`src/rtl/vga_draw_arbiter.sv`:
```
// vga_draw_arbiter: shares the single vga_adapter pixel write port among
// several draw engines using a request/grant handshake. Pixel outputs are
// registered, off-screen pixels are clipped, and a hold-time watchdog forces
// release of a grant that is held too long.
//
// Ports:
//   clk, resetn          clock, asynchronous active-low reset
//   req[N]               per-requester level request, held for the whole region
//   done_in[N]           per-requester end-of-region pulse (only owner's counts)
//   x_in/y_in[9*N]       packed coordinates, requester i at [9i+8:9i]
//   colour_in[3*N]       packed colours, requester i at [3i+2:3i]
//   grant[N]             one-hot grant or zero
//   x, y, colour, plot   registered pixel write to vga_adapter
//   busy                 high while granting or releasing
//   owner                index of current/last grantee
//   timeout_err          sticky watchdog-release flag
//
// Optional feature: define ARB_ROUND_ROBIN_EN for round-robin arbitration;
// otherwise fixed priority with the lowest index winning.
module vga_draw_arbiter #(
    parameter int unsigned NUM_REQ  = 5,
    parameter int unsigned MAX_HOLD = 131072,
    parameter int unsigned X_MAX    = 320,
    parameter int unsigned Y_MAX    = 240
) (
    input  logic                   clk,
    input  logic                   resetn,
    input  logic [NUM_REQ-1:0]     req,
    input  logic [NUM_REQ-1:0]     done_in,
    input  logic [9*NUM_REQ-1:0]   x_in,
    input  logic [9*NUM_REQ-1:0]   y_in,
    input  logic [3*NUM_REQ-1:0]   colour_in,
    output logic [NUM_REQ-1:0]     grant,
    output logic [8:0]             x,
    output logic [8:0]             y,
    output logic [2:0]             colour,
    output logic                   plot,
    output logic                   busy,
    output logic [2:0]             owner,
    output logic                   timeout_err
);

    localparam int unsigned COORD_W = 9;
    localparam int unsigned COL_W   = 3;
    localparam int unsigned IDX_W   = 3;
    localparam int unsigned HOLD_W  = (MAX_HOLD > 1) ? $clog2(MAX_HOLD) : 1;
    localparam logic [HOLD_W-1:0] HOLD_LAST = HOLD_W'(MAX_HOLD - 1);

    typedef enum logic [1:0] {
        ST_IDLE    = 2'd0,
        ST_GRANT   = 2'd1,
        ST_RELEASE = 2'd2
    } state_t;

    state_t               state_q, state_d;
    logic [NUM_REQ-1:0]   grant_q, grant_d;
    logic [COORD_W-1:0]   x_q, x_d, y_q, y_d;
    logic [COL_W-1:0]     colour_q, colour_d;
    logic                 plot_q, plot_d;
    logic                 busy_q, busy_d;
    logic [IDX_W-1:0]     owner_q, owner_d;
    logic [HOLD_W-1:0]    hold_q, hold_d;
    logic                 terr_q, terr_d;
`ifdef ARB_ROUND_ROBIN_EN
    logic [IDX_W-1:0]     ptr_q, ptr_d;
`endif

    logic                 win_vld;
    logic [IDX_W-1:0]     win_idx;
    logic [COORD_W-1:0]   cur_x, cur_y;
    logic [COL_W-1:0]     cur_col;
    logic                 cur_in_range;
    logic                 leave;

    // Owner's pixel and on-screen qualification
    assign cur_x        = x_in[COORD_W*owner_q +: COORD_W];
    assign cur_y        = y_in[COORD_W*owner_q +: COORD_W];
    assign cur_col      = colour_in[COL_W*owner_q +: COL_W];
    assign cur_in_range = (32'(cur_x) < X_MAX) && (32'(cur_y) < Y_MAX);

    // Winner selection among pending requests
    always_comb begin : p_win
        int unsigned rr_idx;
        rr_idx  = 0;
        win_vld = 1'b0;
        win_idx = '0;
`ifdef ARB_ROUND_ROBIN_EN
        for (int unsigned k = 0; k < NUM_REQ; k++) begin
            rr_idx = (32'(ptr_q) + k) % NUM_REQ;
            if (!win_vld && req[rr_idx]) begin
                win_vld = 1'b1;
                win_idx = IDX_W'(rr_idx);
            end
        end
`else
        for (int i = int'(NUM_REQ) - 1; i >= 0; i--) begin
            if (req[i]) begin
                win_vld = 1'b1;
                win_idx = IDX_W'(i);
            end
        end
`endif
    end

    // Next-state and registered-output logic
    always_comb begin
        state_d  = state_q;
        grant_d  = grant_q;
        x_d      = x_q;
        y_d      = y_q;
        colour_d = colour_q;
        plot_d   = 1'b0;
        busy_d   = busy_q;
        owner_d  = owner_q;
        hold_d   = hold_q;
        terr_d   = terr_q;
        leave    = 1'b0;
`ifdef ARB_ROUND_ROBIN_EN
        ptr_d    = ptr_q;
`endif
        case (state_q)
            ST_IDLE: begin
                grant_d = '0;
                busy_d  = 1'b0;
                if (win_vld) begin
                    state_d = ST_GRANT;
                    grant_d = NUM_REQ'(1) << win_idx;
                    owner_d = win_idx;
                    hold_d  = '0;
                    busy_d  = 1'b1;
                end
            end
            ST_GRANT: begin
                x_d      = cur_x;
                y_d      = cur_y;
                colour_d = cur_col;
                hold_d   = hold_q + HOLD_W'(1);
                // done outranks a dropped req, which outranks the watchdog
                if (done_in[owner_q]) begin
                    plot_d = cur_in_range;
                    leave  = 1'b1;
                end else if (!req[owner_q]) begin
                    leave  = 1'b1;
                end else begin
                    plot_d = cur_in_range;
                    if (hold_q == HOLD_LAST) begin
                        leave  = 1'b1;
                        terr_d = 1'b1;
                    end
                end
                if (leave) begin
                    state_d = ST_RELEASE;
                    grant_d = '0;
                    hold_d  = hold_q;
`ifdef ARB_ROUND_ROBIN_EN
                    ptr_d   = (owner_q == IDX_W'(NUM_REQ - 1)) ? '0 : owner_q + IDX_W'(1);
`endif
                end
            end
            ST_RELEASE: begin
                state_d = ST_IDLE;
                grant_d = '0;
                busy_d  = 1'b0;
            end
            default: begin
                state_d = ST_IDLE;
                grant_d = '0;
                busy_d  = 1'b0;
            end
        endcase
    end

    // State and output registers
    always_ff @(posedge clk or negedge resetn) begin
        if (!resetn) begin
            state_q  <= ST_IDLE;
            grant_q  <= '0;
            x_q      <= '0;
            y_q      <= '0;
            colour_q <= '0;
            plot_q   <= 1'b0;
            busy_q   <= 1'b0;
            owner_q  <= '0;
            hold_q   <= '0;
            terr_q   <= 1'b0;
`ifdef ARB_ROUND_ROBIN_EN
            ptr_q    <= '0;
`endif
        end else begin
            state_q  <= state_d;
            grant_q  <= grant_d;
            x_q      <= x_d;
            y_q      <= y_d;
            colour_q <= colour_d;
            plot_q   <= plot_d;
            busy_q   <= busy_d;
            owner_q  <= owner_d;
            hold_q   <= hold_d;
            terr_q   <= terr_d;
`ifdef ARB_ROUND_ROBIN_EN
            ptr_q    <= ptr_d;
`endif
        end
    end

    assign grant       = grant_q;
    assign x           = x_q;
    assign y           = y_q;
    assign colour      = colour_q;
    assign plot        = plot_q;
    assign busy        = busy_q;
    assign owner       = owner_q;
    assign timeout_err = terr_q;

endmodule
```
`config.mk`:
```
export PLATFORM = asap7
export DESIGN_NAME = vga_draw_arbiter
export DESIGN_NICKNAME = d
export VERILOG_FILES = /design/src/rtl/vga_draw_arbiter.sv
export SDC_FILE = /design/constraint.sdc
export NUM_CORES = 1
export LEC_CHECK = 0
export BUFFER_PORTS_ARGS = -buffer_cell BUFx2_ASAP7_75t_R
export CAP_MARGIN = 10
export CORE_MARGIN = 1.2
export CORE_UTILIZATION = 52
export CORNER = BC
export DETAILED_ROUTE_END_ITERATION = 6
export PLACE_DENSITY = 0.83
export SLEW_MARGIN = 20
export SYNTH_ARGS = -nofsm -noshare
export SYNTH_HDL_FRONTEND = slang
export SYNTH_SLANG_ARGS = --single-unit
```
`constraint.sdc`:
```
# times in ps, capacitances in fF
create_clock -name clk -period 320 [get_ports clk]
set_input_delay 48 -clock clk [delete_from_list [all_inputs] [get_ports clk]]
set_output_delay 48 -clock clk [all_outputs]
set_load 2 [all_outputs]
```
==> flow_metrics.tcl, run 1 <==
set metrics [dict create \
    wl_per_cell_um 1.97 \
    netlist_instances 433 \
    cts_sinks 51 \
    m3_usage_pct 18.4 \
    synth_flop_cell "DFFASRHQNx1" \
    ant_nets 0 \
    cp-end-kind "flip-flop" \
    synth_area_um2 54.3 \
    yosysWarnings 1 \
    hold_class "in2reg" \
    cts_setup_buffers 0 \
    grt_start_max_net_pins 52 \
    viasPerCell 6.87 \
    async_flop_share_pct 100 \
    vias 4766 \
    placed_area_um2 67.9 \
    grt_pass1_wl_mm 2.18 \
    start_util_pct 53.5 \
    hp-start "req[2]" \
    finalHoldViolCount 0 \
    cp_max_fo 11 \
    final_nets 736 \
    drive_above_1_share_pct 45.8 \
    powerDensity_mw_per_mm2 21100 \
    startpoint "hold_q[2]" \
    dp_slack_ps 61.9 \
    cts_tree "built" \
    synth_top_area_share_pct 35.6 \
    ys_types 37 \
    max-cap-violations 0 \
    die_w_um 12.6 \
    port_buffers 148 \
    grt_usage_pct 10.3 \
    clock_skew_ps 4.96 \
    first_global_vias 4593 \
    cts_buffers 5 \
    yosysTopAreaCell "DFFASRHQNx1" \
    drt-initial-drc-count 166 \
    setup-tns-final_ps 0 \
    m4_usage_pct 4.72 \
    dp_hpwl_mm 1.14 \
    use_m2_pct 22.3 \
    cts-resized-gates 0 \
    ctsHoldBuffers 0 \
    busiest_layer "M2" \
    required_ps 349 \
    cts-root-buf "BUFx2" \
    worst_ep_arrival_time_ps 296 \
    fin_crit_ps 267 \
    power_leakage_nw 35.9 \
    final_area_um2 68.7 \
    synth_seq_area_share_pct 35.6 \
    grt_overflow_total 0 \
    status "finished, final reports clean" \
    synth_commonest_cells "66 x AO21x1, 64 x AND2x2, 54 x INVx1" \
    clock.fmax_ghz 3.74 \
    synth_seq_cells 51 \
    fillerInstances 591 \
    rsz0062_at_grt "false" \
    r2r-start "hold_q[2]" \
    core_area_um2 101 \
    fin_ws_ps 52.9 \
    cts_max_path_buffers 2 \
    syn_area_per_cell_um2 0.125 \
    timing.final.crit_share_pct 83.5 \
    crit_path_start_kind "flip-flop" \
    yosysMostFrequentCell "AO21x1" \
    ir_worst_vdd_uv 6940 \
    drv_slew 0 \
    die_h_um 12.6 \
    finalSetupViolations 0 \
    place_congestion 0.555 \
    max-slew-margin-rel_pct 44.0 \
    dieArea_um2 159 \
    remaining_drc_errors 0 \
    clk_latency_ps 44 \
    n_antenna_cell 0 \
    clk_pin_slew_worst_paths_ps 34 \
    routed_wl_mm 1.37 \
    rows 37 \
    power_mw 1.45 \
    area_delta_synth_final_pct 26.5 \
    h-tree-depth 2 \
    synth_area_leaders "DFFASRHQNx1 36%, AO21x1 11%, AND2x2 10%, OA21x2 5.1%, AO221x1 4.8%" \
    worstSetupPathType "reg2reg" \
    r2r_setup_slack_ps 53 \
    ios 149 \
    worst_pin_slew_ps 179 \
    first_pass_iters 4 \
]
critical path: stages (launching register included):
cell,delay (ps)
DFFASRHQNx1,57
OR4x2,44
OR5x1,54
OR3x2,45
OA21x2,20
AO21x1,19
AOI211x1,12
worst paths after layout:
kind | end | cells past startpoint
max | hold_q[12] | 6
min reg2reg | grant[4] | 1
max reg2reg | hold_q[12] | 6
max in group asynchronous | hold_q[1] | 1
min in group asynchronous | hold_q[7] | 1
min | grant[2] | 2
metal layers:
| metal | wire (um) | vias to the layer above |
|---|---|---|
| M1 | - | 1822 |
| M2 | 461 | 2417 |
| M3 | 592 | 411 |
| M4 | 192 | 114 |
| M5 | 118 | 2 |
| M6 | 0 | 0 |
| M7 | 0 | - |
state kept, by name, summed over array words and instances (netlist names):
signal,flops
state_q,2
y,9
colour,3
hold_q,17
grant,5
busy,1
owner,3
timeout_err,1
plot,1
x,9
logic make-up (layout without fill, tap and decap cells):
family	count (synthesis)	in the layout	share of synthesized area, %
compound gates	158	158	31.8
simple gates	141	141	23.9
buf+inv	82	219	8.57
flops	51	51	35.6
other cells	1	51	0.0806
report_power, final:
part | switching (mW) | internal (mW)
Sequential | 0.0412 | 0.307
Clock | 0.0804 | 0.0472
Combinational | 0.478 | 0.496
Total | 0.600 | 0.850
placed cells by master, fill, tap and decap left out, types with 2 or more instances in the layout:
cell type and n:
AO21x1 66, OA211x2 11, DFFASRHQNx1 51, AOI211x1 2, INVx4 2, OR4x2 4
OA21x2 27, OR4x1 4, NOR2x1 12, OAI21x1 6, AND4x1 3, AOI22x1 5
BUFx3 8, AO22x1 8, INVx1 54, BUFx2 153, TIEHIx1 51, OR5x1 2
OR2x2 3, NAND2x1 25, OR3x1 10, AO221x1 18, OR3x2 3, AOI21x1 6
AND3x1 4, AND2x2 64, AO32x1 6, OR3x4 2
per-stage QoR:
stage,hold WS (ps),utilization [%],std cells
6_report,16.8,67.7,694
5_1_grt,13.3,67.7,694
4_1_cts,15.0,67.7,694
3_5_place_dp,38.5,66.9,686
3_3_place_gp,38.3,66.9,686
2_1_floorplan,31.1,-,483
cell type report:
type	count	area (um^2)	area share, %
clock inverters	2	0.175	0.255
clock buffers	6	0.598	0.871
multi-input cells	299	30.3	44.1
inverters	55	2.42	3.53
flip-flops and latches	51	19.3	28.2
well taps	74	2.16	3.14
tie cells	51	2.23	3.25
repair buffers	156	11.5	16.7
Power figures use the tool's default switching activity.
==> run 2, diff against run 1 <==
CORE_UTILIZATION = 47   (was 52)
PLACE_DENSITY = 0.79   (was 0.83)
clock period = 240 ps   (was 320 ps; I/O delays follow)
==> run 2 against run 1 <==
Compared with the run above:
- sequential power rose by 30%
- via count rose by 0.34%
- cell area grew 1.0%
- maximum frequency increased by 14%
- core utilization is 6.1 points lower
- die area increased by 8.6%
- final cell count increased by 1.6%
- first-iteration DRC count rose by 6.0%
- non-clock buffer count increased by 9
- clock skew decreased by 2.0 ps
- largest power group unchanged
==> flow_metrics.tcl, run 2 (same netlist as run 1, synthesis figures left out) <==
set metrics [dict create \
    n_antenna_cell 0 \
    final_nets 745 \
    clk_latency_ps 44 \
    required_ps 269 \
    grt_overflow_total 0 \
    remaining_drc_errors 0 \
    multiInputGateArea_um2 30.3 \
    regMostFlops "hold_q" \
    dp_slack_ps 11.3 \
    cts_setup_buffers 0 \
    wl_m3_um 604 \
    power.internal_mw 1.13 \
    vias 4782 \
    cts_sinks 51 \
    cp_max_fo 8 \
    pwr-share-comb_pct 68.6 \
    drive_above_1_share_pct 46.4 \
    port_buffers 148 \
    final_area_um2 69.4 \
    r2r_setup_slack_ps 6 \
    drt-m2-wl_um 487 \
    clock_skew_ps 2.93 \
    final_common_cell "BUFx2" \
    status "finished, final reports clean" \
    drt-initial-drc-count 176 \
    placed_area_um2 68.8 \
    grt_usage_pct 9.67 \
    cp.depth 6 \
    core_area_um2 113 \
    die_h_um 13.1 \
    dieArea_um2 173 \
    ios 149 \
    h-tree-depth 2 \
    crit_chain "OR4x2, OR5x1, OR3x2, OA21x2, AO21x1, AOI211x1" \
    powerDensity_mw_per_mm2 27700 \
    setup-tns-final_ps 0 \
    fin_ws_ps 5.96 \
    grt_pass1_wl_mm 2.22 \
    cts-resized-gates 0 \
    worstSetupPathType "reg2reg" \
    hp-start "req[2]" \
    power.net_switching_mw 0.792 \
    hold_class "in2reg" \
    area_delta_synth_final_pct 27.8 \
    hold_end "grant[2]" \
    dr_wl_m4_um 204 \
    clkPwrFrac_pct 7.8 \
    reg2reg_depth 6 \
    power_frac_seq_pct 23.7 \
    r2r_end "hold_q[12]" \
    finalHoldViolCount 0 \
    fillerInstances 648 \
    rows 39 \
    finalSetupViolations 0 \
    viasPerCell 6.78 \
    r2r-start "hold_q[1]" \
    cts_tree "built" \
    place_congestion 0.594 \
    worst_pin_slew_ps 180 \
    ant_nets 0 \
    worst_path_largest_cell_delay_ps 51 \
    hold_depth 2 \
    first_global_vias 4557 \
    first_pass_iters 4 \
    start_util_pct 48.2 \
    crit_path_start_kind "flip-flop" \
    ir_worst_vdd_uv 11200 \
    critical_path_buf_inv_count 0 \
    timing.final.crit_share_pct 97.5 \
    rsz0062_at_grt "false" \
    grt_start_max_net_pins 52 \
    clk_pin_slew_worst_paths_ps 20 \
    sw_frac_of_total_pct 41.2 \
    power_leakage_nw 37.0 \
    wl_per_cell_um 1.99 \
    cts_buffers 5 \
    drv_slew 0 \
    fin_crit_ps 234 \
    ctsHoldBuffers 0 \
    cp-end-kind "flip-flop" \
    largest_register_ffs 17 \
    critPathSlowestCell "DFFASRHQNx1" \
    cp_top_family "simple AND/OR/NAND/NOR gates" \
    cts_max_path_buffers 2 \
    routed_wl_mm 1.41 \
    die_w_um 13.1 \
    cts-root-buf "BUFx4" \
    seqCellArea_um2 19.3 \
    clock.fmax_ghz 4.27 \
    worst_ep_arrival_time_ps 263 \
    max-slew-margin-rel_pct 43.8 \
    layout_common_cells "149 x BUFx2, 66 x AO21x1, 64 x AND2x2, 54 x INVx1" \
    dp_hpwl_mm 1.15 \
    max-cap-violations 0 \
]
## run 2: worst reg2reg max path, stage delays in order, from the launching register on
cell,delay [ps]
DFFASRHQNx1,51
OR4x2,36
OR5x1,43
OR3x2,39
OA21x2,18
AO21x1,20
AOI211x1,12
## run 2: stage by stage
stage	power, mW	cells	utilization, %	hold WS, ps
after floorplan	1.55	483	-	19.1
after global placement	1.76	699	61.1	39.3
after detailed placement	1.78	699	61.1	40.1
after CTS	1.92	705	61.6	5.81
after global routing	2.00	705	61.6	5.15
final	1.92	705	61.6	6.34
## run 2: power by group through the flow
stage / clock network (mW) / logic (mW) / registers [mW]
after CTS: 0.151 / 1.32 / 0.455
after detailed placement: 0 / 1.32 / 0.463
after floorplan: 0 / 1.10 / 0.457
final: 0.149 / 1.32 / 0.454
after global routing: 0.159 / 1.38 / 0.458
after global placement: 0 / 1.30 / 0.461
## run 2: per-layer routing
| metal | global-route usage (%) | share of wire [%] | vias to the layer above |
|---|---|---|---|
| M7 | 0 | 0 | - |
| M6 | 0 | 0 | 0 |
| M5 | 4.91 | 7.8 | 0 |
| M4 | 4.95 | 15 | 106 |
| M3 | 17.4 | 43 | 396 |
| M2 | 20.6 | 35 | 2442 |
| M1 | - | - | 1838 |
## run 2: layout make-up
class	count	area share, %
flip-flops and latches	51	27.9
repair buffers	165	17.7
well taps	78	3.28
clock buffers	6	0.841
tie cells	51	3.22
inverters	55	3.49
multi-input cells	299	43.6
## run 2: worst max-delay path by stage
stage                         start    endpoint  slack [ps]
after global placement    hold_q[1]  hold_q[12]          13
after detailed placement  hold_q[1]  hold_q[12]          11
after CTS                 hold_q[1]  hold_q[12]           8
after floorplan           hold_q[2]   hold_q[5]         0.3
final                     hold_q[1]  hold_q[12]           6
after global routing      hold_q[1]  hold_q[12]           1
==> run 3, diff against run 2 <==
CAP_MARGIN = 40   (was 10)
CORE_MARGIN = default   (was 1.2)
clock period = 210 ps   (was 240 ps; I/O delays follow)
==> run 3 against run 2 <==
Compared with the run above:
- the run now ends with setup timing unresolved
- core utilization increased by 4.0 points
- via count increased by 5.5%
- sequential cell count unchanged
- sequential share of layout area decreased by 1.7 points
- largest cell class unchanged
- highest routed layer unchanged
==> flow_metrics.tcl, run 3 (same netlist as run 1, synthesis figures left out) <==
set metrics [dict create \
    cts_max_path_buffers 2 \
    ios 149 \
    max-cap-violations 0 \
    clk_latency_ps 45 \
    largest_register_ffs 17 \
    timing.final.crit_share_pct 109 \
    ir_worst_vdd_uv 11700 \
    area_delta_synth_final_pct 36.0 \
    fin_crit_ps 228 \
    cts_buffers 5 \
    powerDensity_mw_per_mm2 31900 \
    start_util_pct 48.2 \
    grt_start_max_net_pins 52 \
    die_h_um 12.7 \
    worstSetupPathType "reg2reg" \
    crit_chain "OR4x2, OR5x2, OR4x1, NOR2x1, AND4x1, OR3x2" \
    dr_wl_m4_um 191 \
    dpl.cell_count 729 \
    regMostFlops "hold_q" \
    dp_slack_ps -17.8 \
    finalSetupViolations 21 \
    drv_slew 0 \
    status "finished with violations" \
    power_leakage_nw 43.0 \
    grt_overflow_total 0 \
    r2r_setup_slack_ps -18 \
    h-tree-depth 2 \
    rows 39 \
    first_pass_iters 4 \
    fillerInstances 645 \
    crit_path_start_kind "flip-flop" \
    fin_ws_ps -18.0 \
    wl_per_cell_um 1.86 \
    clock_skew_ps 3.61 \
    remaining_drc_errors 0 \
    final_nets 785 \
    ant_nets 0 \
    viasPerCell 6.76 \
    rsz0062_at_grt "true" \
    finish.utilization_pct 65.6 \
    dieArea_um2 162 \
    violations "setup timing" \
    setup-tns-final_ps -181 \
    clock.fmax_ghz 4.39 \
    critPathSlowestCell "OR5x2" \
    n_antenna_cell 0 \
    grt_pass1_wl_mm 2.14 \
    vias 5043 \
    drt-m2-wl_um 488 \
    hold_class "in2reg" \
    required_ps 242 \
    wl_m3_um 621 \
    finalHoldViolCount 0 \
    dp_hpwl_mm 1.14 \
    hold_slack_ps 3.54 \
    cts_tree "built" \
    grt_usage_pct 10.0 \
    seqCellArea_um2 19.3 \
    die_w_um 12.7 \
    worst_ep_arrival_time_ps 260 \
    core_area_um2 113 \
    layout_common_cells "149 x BUFx2, 65 x AO21x1, 63 x AND2x2, 53 x INVx1" \
    routed_wl_mm 1.39 \
    power_mw 2.36 \
    drive_above_1_share_pct 50.7 \
    cts-root-buf "BUFx4" \
    layout.cells.non_filler 746 \
    drt-initial-drc-count 134 \
    port_buffers 148 \
    placed_area_um2 71.7 \
    clk_pin_slew_worst_paths_ps 22 \
    place_congestion 0.571 \
    first_global_vias 4637 \
    worst_pin_slew_ps 195 \
    cts_sinks 51 \
    top_layer "M5" \
    cp_max_fo 5 \
    final_common_cell "BUFx2" \
    max-slew-margin-rel_pct 39.0 \
    worst_path_largest_cell_delay_ps 46 \
    cp-end-kind "flip-flop" \
    final_area_um2 73.8 \
    multiInputGateArea_um2 30.7 \
]
## run 3: worst paths after layout
check | from | end | depth (start not counted)
worst max-delay path | hold_q[3] | hold_q[16] | 6
worst min-delay path | req[3] | grant[3] | 2
worst max register to register | hold_q[3] | hold_q[16] | 6
worst min register to register | grant[4] | grant[4] | 1
max in group asynchronous | resetn | owner[2] | 1
min in group asynchronous | resetn | grant[0] | 1
## run 3: area by class of cell
type | instances | area share [%]
clock buffers | 5 | 0.691
clock inverters | 2 | 0.217
inverters | 55 | 3.30
multi-input cells | 299 | 41.5
flip-flops and latches | 51 | 26.2
well taps | 78 | 3.08
tie cells | 51 | 3.02
repair buffers | 205 | 22.0
## run 3: power breakdown
part / switching, mW / internal [mW]
logic: 0.787 / 0.875
registers: 0.0450 / 0.468
clock network: 0.120 / 0.0634
total: 0.952 / 1.41
## run 3: timing repair
item,in CTS,in global routing
pin swaps,17,5
resized for setup,7,6
hold endpoints to repair,0,1
setup buffers,5,4
hold buffers,0,1
setup endpoints to repair,30,28
cloned,0,0
## run 3: routing by layer
layer | up-vias | GRT usage [%]
M1 | 1918 | -
M2 | 2623 | 22.6
M3 | 407 | 18.6
M4 | 95 | 4.37
M5 | 0 | 4.09
M6 | 0 | 0
M7 | - | 0
## run 3: worst max-delay path: cells and delay by family, from the launching register on
| family | cells | cell delay [ps] |
|---|---|---|
| DFF | 1 | 46 |
| and+or+nand+nor | 6 | 168 |
